### config.mk
export PLATFORM = ihp-sg13g2
export DESIGN_NAME = cipher_stream_arbiter
export DESIGN_NICKNAME = d
export VERILOG_FILES = /design/src/rtl/cipher_stream_arbiter.sv
export SDC_FILE = /design/constraint.sdc
export NUM_CORES = 1
export LEC_CHECK = 0
export ABC_CLOCK_PERIOD_IN_PS = 1310
export BUFFER_PORTS_ARGS = -buffer_cell sg13g2_buf_2
export CAP_MARGIN = 20
export CORE_UTILIZATION = 47
export CTS_CLUSTER_DIAMETER = 120
export DETAILED_ROUTE_END_ITERATION = 10
export PLACE_DENSITY = 0.83
export SYNTH_ARGS = -nofsm -noshare
export SYNTH_HDL_FRONTEND = slang
export SYNTH_SLANG_ARGS = --single-unit
export TNS_END_PERCENT = 10
### constraint.sdc
create_clock -name clk -period 1.31 [get_ports clk]
set_input_delay 0.262 -clock clk [delete_from_list [all_inputs] [get_ports clk]]
set_output_delay 0.262 -clock clk [all_outputs]
set_load 0.05 [all_outputs]
### src/rtl/cipher_stream_arbiter.sv
// cipher_stream_arbiter
// Shares one byte-stream cipher core between N_REQ requesters, one whole message per grant.
// Round-robin arbitration in IDLE, a one-cycle key load (LOAD), then the winner's bytes are
// streamed through the core (STREAM) and results are returned registered, one cycle later.
//
// Optional build macro: CIPHER_ARB_TIMEOUT_EN
//   When defined, a granted requester that stalls for IDLE_TIMEOUT consecutive STREAM cycles
//   loses the grant and receives an abort marker (rsp_last=1, rsp_data=0).
//   When undefined, the grant is held until the requester's last byte is transferred.

module cipher_stream_arbiter #(
    parameter int unsigned N_REQ        = 2,
    parameter int unsigned IDLE_TIMEOUT = 16
) (
    input  logic               clk,
    input  logic               reset_n,
    input  logic [N_REQ-1:0]   req_valid,
    input  logic [8*N_REQ-1:0] req_key,
    input  logic [8*N_REQ-1:0] req_data,
    input  logic [N_REQ-1:0]   req_last,
    output logic [N_REQ-1:0]   req_ready,
    output logic [N_REQ-1:0]   rsp_valid,
    output logic [7:0]         rsp_data,
    output logic               rsp_last,
    output logic               busy,
    output logic [2:0]         grant_id,
    output logic               cph_new_message,
    output logic [7:0]         cph_key,
    output logic               cph_valid_in,
    output logic [7:0]         cph_data_in,
    input  logic [7:0]         cph_data_out,
    input  logic               cph_valid_out
);

    // Elaboration-time guard on the supported configuration range.
    if (N_REQ < 2 || N_REQ > 8 || IDLE_TIMEOUT < 1) begin : g_param_check
        $error("cipher_stream_arbiter: N_REQ must be 2..8 and IDLE_TIMEOUT at least 1");
    end

    typedef enum logic [1:0] {
        StIdle,
        StLoad,
        StStream
    } state_e;

    state_e           state_q, state_d;
    logic [2:0]       rr_q, rr_d;
    logic [2:0]       grant_q, grant_d;
    logic [7:0]       key_q, key_d;
    logic [N_REQ-1:0] rsp_valid_q, rsp_valid_d;
    logic [7:0]       rsp_data_q, rsp_data_d;
    logic             rsp_last_q, rsp_last_d;

    // Arbitration results
    logic             win_valid;
    logic [2:0]       win_idx;
    logic [7:0]       win_key;
    logic             hi_found, lo_found;
    logic [2:0]       hi_idx, lo_idx;

    // Signals of the currently granted requester
    logic             sel_valid;
    logic [7:0]       sel_data;
    logic             sel_last;
    logic [N_REQ-1:0] grant_onehot;

    logic             in_stream;
    logic             xfer;
    logic             stall_expired;

    assign in_stream = (state_q == StStream);
    // The core sees exactly the granted requester's valid, so a transfer is a core input beat.
    assign xfer      = in_stream && sel_valid;

    // Round-robin pick: lowest requesting index at or above the pointer, else lowest overall.
    always_comb begin
        hi_found = 1'b0;
        hi_idx   = '0;
        lo_found = 1'b0;
        lo_idx   = '0;
        // Descending scan so the last hit is the lowest index.
        for (int i = N_REQ - 1; i >= 0; i--) begin
            if (req_valid[i]) begin
                lo_found = 1'b1;
                lo_idx   = 3'(i);
                if (3'(i) >= rr_q) begin
                    hi_found = 1'b1;
                    hi_idx   = 3'(i);
                end
            end
        end
        win_valid = lo_found;
        win_idx   = hi_found ? hi_idx : lo_idx;
    end

    // Mux out the granted requester's stream signals and the arbitration winner's key.
    always_comb begin
        sel_valid    = 1'b0;
        sel_data     = '0;
        sel_last     = 1'b0;
        grant_onehot = '0;
        win_key      = '0;
        for (int i = 0; i < N_REQ; i++) begin
            if (3'(i) == grant_q) begin
                sel_valid       = req_valid[i];
                sel_data        = req_data[8*i +: 8];
                sel_last        = req_last[i];
                grant_onehot[i] = 1'b1;
            end
            if (3'(i) == win_idx) begin
                win_key = req_key[8*i +: 8];
            end
        end
    end

`ifdef CIPHER_ARB_TIMEOUT_EN
    localparam int unsigned StallW = $clog2(IDLE_TIMEOUT + 1);

    logic [StallW-1:0] stall_q, stall_d;

    // Expiry fires on the cycle the counter would reach IDLE_TIMEOUT.
    assign stall_expired = in_stream && !xfer && (stall_q == StallW'(IDLE_TIMEOUT - 1));

    // Stall counter next state: counts idle STREAM cycles, cleared by any transfer.
    always_comb begin
        stall_d = '0;
        if (in_stream && !xfer && !stall_expired) begin
            stall_d = stall_q + 1'b1;
        end
    end

    // Stall counter register.
    always_ff @(posedge clk or negedge reset_n) begin
        if (!reset_n) begin
            stall_q <= '0;
        end else begin
            stall_q <= stall_d;
        end
    end
`else
    assign stall_expired = 1'b0;
`endif

    // FSM state and grant bookkeeping registers.
    always_ff @(posedge clk or negedge reset_n) begin
        if (!reset_n) begin
            state_q <= StIdle;
            rr_q    <= '0;
            grant_q <= '0;
            key_q   <= '0;
        end else begin
            state_q <= state_d;
            rr_q    <= rr_d;
            grant_q <= grant_d;
            key_q   <= key_d;
        end
    end

    // FSM next state: grant in IDLE, single LOAD cycle, STREAM until last byte (or abort).
    always_comb begin
        state_d = state_q;
        rr_d    = rr_q;
        grant_d = grant_q;
        key_d   = key_q;
        unique case (state_q)
            StIdle: begin
                if (win_valid) begin
                    grant_d = win_idx;
                    key_d   = win_key;
                    rr_d    = (win_idx == 3'(N_REQ - 1)) ? 3'd0 : win_idx + 3'd1;
                    state_d = StLoad;
                end
            end
            StLoad: begin
                state_d = StStream;
            end
            StStream: begin
                if ((xfer && sel_last) || stall_expired) begin
                    state_d = StIdle;
                end
            end
            default: begin
                state_d = StIdle;
            end
        endcase
    end

    // Response next state: one-cycle pulse for a core result or an abort marker.
    always_comb begin
        rsp_valid_d = '0;
        rsp_data_d  = '0;
        rsp_last_d  = 1'b0;
        if (xfer && cph_valid_out) begin
            rsp_valid_d = grant_onehot;
            rsp_data_d  = cph_data_out;
            rsp_last_d  = sel_last;
        end else if (stall_expired) begin
            rsp_valid_d = grant_onehot;
            rsp_last_d  = 1'b1;
        end
    end

    // Response registers.
    always_ff @(posedge clk or negedge reset_n) begin
        if (!reset_n) begin
            rsp_valid_q <= '0;
            rsp_data_q  <= '0;
            rsp_last_q  <= 1'b0;
        end else begin
            rsp_valid_q <= rsp_valid_d;
            rsp_data_q  <= rsp_data_d;
            rsp_last_q  <= rsp_last_d;
        end
    end

    // FSM outputs toward requesters and the cipher core.
    always_comb begin
        cph_new_message = (state_q == StLoad);
        cph_key         = key_q;
        req_ready       = in_stream ? grant_onehot : '0;
        cph_valid_in    = in_stream && sel_valid;
        cph_data_in     = in_stream ? sel_data : 8'h00;
        busy            = (state_q != StIdle);
        grant_id        = grant_q;
        rsp_valid       = rsp_valid_q;
        rsp_data        = rsp_data_q;
        rsp_last        = rsp_last_q;
    end

endmodule

==> results of run 1 <==
==> cells in the mapped netlist <==
cell	n	area (um^2)
buf_2	1	9.072
a21oi_1	8	72.58
inv_1	2	10.89
nand2b_1	3	27.22
nand3_1	12	108.9
buf_8	2	47.17
nor2_2	3	32.66
inv_4	1	10.89
mux2_1	2	36.29
nor2b_1	2	18.14
tielo	1	7.258
o21ai_1	10	90.72
nand4_1	16	174.2
buf_1	6	43.55
dfrbpq_1	23	1127
nand2_1	17	123.4
nor2_1	2	14.52
and2_1	12	108.9
nand3b_1	1	12.70
and3_2	1	12.70
==> kinds of logic (layout without fill, tap and decap cells) <==
kind of cell | count (synthesis) | after routing | share of synthesized area (%)
AO/OA/AOI/OAI | 18 | 18 | 7.819
buffers and inverters | 12 | 104 | 5.821
flip-flops | 23 | 23 | 53.95
multiplexers | 2 | 2 | 1.738
other | 1 | 2 | 0.3475
AND/OR/NAND/NOR | 69 | 69 | 30.32
==> final timing paths <==
path / from / end / slack [ns]
worst max-delay path: grant_id[0]$_DFFE_PN0P_ / cph_data_in[7] / 0.1
worst min-delay path: cph_data_out[3] / rsp_data[3]$_DFF_PN0_ / 0.21
worst max register to register: state_q[1]$_DFFE_PN0P_ / rsp_data[4]$_DFF_PN0_ / 0.37
worst min register to register: cph_key[7]$_DFFE_PN0P_ / cph_key[7]$_DFFE_PN0P_ / 0.33
max in group asynchronous: reset_n / rsp_data[1]$_DFF_PN0_ / 0.74
min in group asynchronous: reset_n / cph_key[4]$_DFFE_PN0P_ / 0.27
==> flip-flops by register name (all words and copies together) (netlist names) <==
signal	count
cph_key	8
rsp_data	8
rsp_valid	2
state_q	2
grant_id	1
rr_q	1
rsp_last	1
==> repair_timing <==
item / 4_1_cts / 5_1_grt
hold buffers: 0 / 0
setup endpoints to repair: 8 / 8
resized for setup: 2 / 6
hold endpoints to repair: 0 / 0
==> worst max-delay path, cell delays in order (launching register included) <==
cell and delay (ns):
dfrbpq_2 0.25, buf_4 0.13, buf_1 0.10, nand2_1 0.06, a21oi_1 0.08, buf_4 0.15
==> layer usage <==
layer / up-vias / global-route usage, % / routed length [um]
Metal1: 638 / - / -
Metal2: 570 / 23.20 / 3288
Metal3: 52 / 9.876 / 2086
Metal4: 0 / 0 / 272
Metal5: - / 0 / 0
==> final cells by class <==
class / instances / area, um^2 / share of cell area [%]
clock buffers: 5 / 45.36 / 1.562
repair buffers: 95 / 854.6 / 29.42
inverters: 3 / 23.59 / 0.8120
flip-flops and latches: 23 / 1129 / 38.85
clock inverters: 1 / 5.443 / 0.1874
multi-input cells: 89 / 832.8 / 28.67
tie cells: 2 / 14.52 / 0.4997
==> where the power goes <==
part           total, mW  internal, mW  switching [mW]
clock network      0.222        0.0789           0.143
logic               1.38         0.435           0.940
registers           1.31          1.23          0.0831
total               2.91          1.75            1.17
==> cell usage in the layout, fill, tap and decap left out <==
master	Yosys	final
buf_4	0	3
nor2_1	2	2
nor2b_1	2	2
a21oi_1	8	8
nand2_1	17	17
tielo	1	2
inv_2	0	1
nand2b_1	3	3
nand3_1	12	12
inv_4	1	1
o21ai_1	10	10
buf_1	6	13
mux2_1	2	2
buf_2	1	84
nor2_2	3	3
nand3b_1	1	1
nand4_1	16	16
dfrbpq_1	23	22
and3_2	1	1
and2_1	12	12
dfrbpq_2	0	1
inv_1	2	2
==> stage by stage <==
step / cells / total power [mW] / utilization [%] / area (um^2) / hold WS (ns)
finish: 218 / 2.912 / 68.24 / 2905 / 0.2139
global route: 218 / 3.052 / 68.24 / 2905 / 0.1957
CTS: 218 / 2.894 / 67.73 / 2883 / 0.2080
detailed placement: 212 / 2.675 / 66.45 / 2829 / 0.3153
global placement: 212 / 2.636 / 66.45 / 2829 / 0.2989
floorplan: 126 / 2.288 / - / 2096 / 0.2846
==> results.txt, run 1 <==
Entering global routing, the biggest net connects 9 pins. The analysis attributes to cell leakage a power of 102.0 nW. Cells with a size suffix above 1 make up 43.12% of the layout. Measured along the x axis, the die boundary spans 101.7 um. The synthesis-stage register bit count is 23, and the floorplan die height is 101.7 um. The number of global-route vias before repair came out at 1,213. The part of the cycle the worst path needs is 92.56%. The critical path class was flop to output port. Averaged over all synthesized cells, the footprint is 16.71 um^2. At the end of routability-driven placement, the weighted congestion stood at 0.5301. TritonCTS built the clock tree. In the final timing run, aggregate negative setup slack is 0 ns.

The total via count after detailed routing is 1,260, and the total congestion overflow after global routing is 0. The run finished with clean final reports. The max-fanout violation count was 0; the largest driver fanout on the critical path was 7. The run gives 17 as the number of cell rows. The tools report the final max-slew violation count as 0.

STA classifies the critical path startpoint as a flop. The quantity of I/O buffers inserted on ports is 79, and the synthesized instance count is 125. Clock-pin slew was measured on the worst setup and hold paths at 0.07 ns.

Dividing the detail-routed wire length by the instance count gives 25.90 um. The post-route worst setup slack was 0.09745 ns. The final antenna-violating net count was 0; the worst-case reg-to-reg path depth was 4. STA classifies the critical path endpoint as an output port.

Before CTS, the worst setup slack after placement is 0.1979 ns. At the later pin of the worst-skew pair, clock insertion delay measures 0.19 ns. The run gives 0 as the max-capacitance violation count. The detailed router finished its first iteration with 92 violations.

The logs give 0 for the number of remaining DRC errors and 4 for the number of iterations in the first detailed-routing pass. For the final database, setup skew stands at 0.01011 ns. The number of hold violations in the final report is 0. After legalization and detailed placement, the total HPWL measured 4817 um.

For the finished layout, the period the worst path requires is 1.213 ns. The tools report the layout net count as 266. Root buffer cell: buf_2.

At the worst endpoint, the required time is 1.05 ns. For the pin with the worst max-slew slack, the measured transition is 0.2202 ns. After filler insertion, the fill cell instance count of the layout stands at 218. After synthesis the cells add up to 2088 um^2. Dividing total power by cell area gives a power density of 1003 nW/um^2. The number of unique standard cell types used by synthesis is 20, and the number of tap cells added at floorplan is 0.

The floorplan step defined a core boundary enclosing 4257 um^2. The number of cells on the worst hold path is 2, and the yosys synthesis warning count is 1. Wires add up to 5647 um. The initial antenna violation count is 0, and the number of vias per cell after detailed routing is 5.780. The antenna diode count is 0, and the post-CTS setup-driven buffer insertion count is 0.

The path class of the tightest hold or removal check is input pin to flop. For this configuration, the core starts out at a cell density of 49.06%. In the global route stage, overall resource usage came out at 7.793%. For this design, the sink count on the clock tree is 23. The upper clock frequency limit is 0.8247 GHz, and the post-synthesis to final-layout area growth is 39.10%. The run gives 82 as the top-level port count. The die outline area was 10,330 um^2; the data arrival time of the critical path was 0.95 ns. IR analysis of the VDD net gives a maximum drop of 9.219 mV. Setup violations remaining at the end of the flow were counted as 0. Setup repair after global routing left no endpoint under its margin. The global-route wire length before repair was 8942 um; the relative max-transition margin was 91.22%. The deepest clock path buffer count is 2. The share of the Yosys chip area taken by registers is 53.95%. The clock buffer count from CTS was 5; the CTS H-tree depth was 2.
(Power assumes the default switching activity.)
==> run 2, diff against run 1 <==
ABC_AREA = 1   (was default)
CORE_UTILIZATION = 46   (was 47)
==> results.txt, run 2 <==
The run finished with clean final reports. The tools report the worst supply voltage drop on vdd as 12.82 mV (+39%). The total congestion overflow after global routing is 0 (unchanged), and the data arrival time of the critical path is 1.02 ns (+0.07 ns). Yosys attributes the largest share of cell area to dfrbpq_1, nand2_1, and3_1. The starting density of the core is 47.62% (-1.4 points), and the total Metal4 wirelength after detailed routing is 105 um (-61%). Compared with the post-synthesis result, the final layout area differs by 45.87%. CTS H-tree depth: 2 (unchanged). For the required time of the critical path, the log shows 1.05 ns (about the same). The top-level port count is 82 (unchanged), and the number of cell rows is 17 (unchanged). The worst setup path is launched from a flop. For the overall routed net length, the log shows 5280 um (-6.5%). The largest net degree at the start of global routing is 9 (unchanged), and the largest driver fanout on the critical path is 8 (+1). For the layout net count, the log shows 268 (+0.75%). The synthesized instance count came out at 124 (-0.80%). STA classifies the critical path endpoint as an output port. The quantity of I/O buffers inserted on ports is 79 (unchanged), and the multi-input logic area is 720.3 um^2 (-14%).

The synthesis-stage register bit count was 23 (unchanged). The most common cell after layout, fill and taps aside is buf_2. The routed wirelength normalized by instance count works out to 23.78 um (-8.2%). Number of global-route vias before repair: 1,098 (-9.5%). The deepest clock path buffer count was 2 (unchanged). The cell type with the largest total area after synthesis was dfrbpq_1. The run gives 0 ns (unchanged) as the setup TNS.

The run gives 1132 um^2 (+0.32%) as the storage element area. The logs give 1,115 (-12%) for the total via count after detailed routing and 4286 um (-11%) for the detailed-placement wirelength estimate. For the number of tap cells added at floorplan, the log shows 0 (unchanged). The number of unique standard cell types used by synthesis was 19 (-5.0%); the sequential fraction of the synthesis area was 56.40% (+2.5 points).

The final antenna-violating net count is 0 (unchanged). The fraction of post-synthesis cell area in the top cell type by area came out at 56.40% (+2.5 points). The commonest cells after synthesis are nand2_1, dfrbpq_1, inv_1. The min-delay analysis places its worst path in the category input pin to flop. The tools report the placed cell area as 2747 um^2 (-2.9%). In the layout the commonest cells are buf_2, nand2_1, dfrbpq_1, buf_1, inv_1.

Yosys instantiated no cell more often than nand2_1. The clock latency at the later pin of the worst-skew pair is 0.20 ns (about the same), and the total standard cell area after synthesis is 1998 um^2 (-4.3%). The logs give 0 (unchanged) for the total of endpoints with negative setup slack in the final report and 2914 um^2 (+0.31%) for the post-route cell area.

For the number of hold violations in the final report, the log shows 0 (unchanged). The share of cells above drive strength 1 came out at 46.40% (+3.3 points). The run gives 7480 um (-16%) as the global-route wire length before repair. The yosys synthesis warning count is 1 (unchanged). The initial antenna violation count is 0 (unchanged), and the last weighted congestion value of the routability-driven placer is 0.5662 (+6.8%). TritonCTS built the clock tree.

The number of hold buffers added after CTS came out at 0 (unchanged). The average footprint of a synthesized cell is 16.11 um^2 (-3.6%), and the number of remaining DRC errors is 0 (unchanged). The routed length on Metal3 came out at 2038 um (-2.3%). The tree is rooted in a buf_2. The power per cell area works out to 1026 nW/um^2 (+2.3%). The clock transition at the registers of the reported paths is 0.07 ns (about the same). The run gives 98.63 nW (-3.3%) as the leakage dissipation. The max-capacitance violation count was 0 (unchanged).

The actual transition at the worst max-transition pin was 0.2401 ns (+0.01998 ns). The placeable core region was 4195 um^2 (-1.4%). The sink count of the clock tree was 23 (unchanged). The max-fanout violation count is 0 (unchanged), and the clock buffer count from CTS is 5 (unchanged). The count of routing violations after the opening detailed-route iteration came out at 100 (+8.7%). The final critical-path required period came out at 1.278 ns (+0.06519 ns). The antenna diode count was 0 (unchanged); the floorplan die height was 100.9 um (-0.75%). The number of vias per cell after detailed routing was 5.023 (-13%). For the upper clock frequency limit, the log shows 0.7826 GHz (-5.1%). The die outline area was 10,180 um^2 (-1.5%). The number of fillers in the final layout came out at 210 (-3.7%). The all-layer global routing usage is 6.720% (-1.1 points). The horizontal die dimension came out at 100.9 um (-0.75%).

The logs give 0 (unchanged) for the final max-slew violation count and 90.42% (-0.80 points) for the relative max-transition margin. The dominant register cell in the synthesized netlist is dfrbpq_1. The worst-case clock skew was 0.008318 ns (-0.001787 ns); the number of iterations in the first detailed-routing pass was 5 (+1).

The routed length on Metal2 was 3047 um (-7.3%). The worst setup path is of the flop to output port kind. The part of the cycle the worst path needs was 97.54% (+5.0 points).
run 2: stage by stage:
stage | hold WS, ns | setup WS, ns | power [mW] | util (%) | std cells
final | 0.2204 | 0.03226 | 2.990 | 69.46 | 222
after global routing | 0.1991 | -0.07458 | 3.129 | 69.46 | 222
after detailed placement | 0.3060 | 0.1813 | 2.665 | 65.48 | 208
after global placement | 0.3004 | 0.2611 | 2.624 | 65.48 | 208
after floorplan | 0.2915 | -0.1812 | 2.266 | - | 125
after CTS | 0.2141 | 0.002223 | 2.905 | 67.21 | 216
run 2: what timing repair did:
action | CTS | global route
resized for setup | 2 | 11
setup buffers | 0 | 6
pin swaps | 0 | 2
endpoints found under the setup margin | 7 | 8
run 2: path summary, 6_finish.rpt:
| kind | from | end | slack [ns] | cells after the start |
|---|---|---|---|---|
| max in group asynchronous | reset_n | rsp_data[2]$_DFF_PN0_ | 0.76 | 2 |
| worst max-delay path | state_q[1]$_DFFE_PN0P_ | cph_data_in[4] | 0.03 | 6 |
| min in group asynchronous | reset_n | cph_key[2]$_DFFE_PN0P_ | 0.25 | 1 |
| worst min register to register | rr_q[0]$_DFFE_PN0P_ | rr_q[0]$_DFFE_PN0P_ | 0.32 | 1 |
| worst min-delay path | cph_data_out[6] | rsp_data[6]$_DFF_PN0_ | 0.22 | 2 |
| worst max register to register | state_q[1]$_DFFE_PN0P_ | cph_key[5]$_DFFE_PN0P_ | 0.25 | 7 |
run 2: layer usage:
layer	vias up	share of wire, %	track usage [%]
Metal5	-	1.7	0
Metal1	597	-	-
Metal2	475	58	18.10
Metal3	35	39	9.920
Metal4	8	2.0	0
run 2: worst max-delay path, stage by stage (launching register included):
cell,delay [ns]
dfrbpq_2,0.21
inv_4,0.04
nor3_2,0.15
buf_8,0.13
nand2_2,0.05
o21ai_1,0.07
buf_4,0.18
run 2: report_power, final:
group / total [mW] / switching, mW / internal [mW]
Combinational: 1.42 / 0.966 / 0.450
Sequential: 1.34 / 0.0843 / 1.25
Clock: 0.235 / 0.140 / 0.0954
run 2: cells by family (layout without fill, tap and decap cells):
family                 after synthesis  in the layout  share of synthesized area (%)
other                                1              2                         0.3633
buffers and inverters               23            120                          8.084
AOI/OAI and AO/OA                   12             12                          5.813
DFF                                 23             23                          56.40
and+or+nand+nor                     64             64                          28.34
muxes                                1              1                         0.9991
run 2: final cells by class:
cell class                 count  area share (%)
timing repair buffer          94           29.83
clock inverter                 1          0.1868
clock buffer                   7           2.055
inverter                      18           3.861
tie                            2          0.4981
sequential                    23           38.85
multi-input combinational     77           24.72
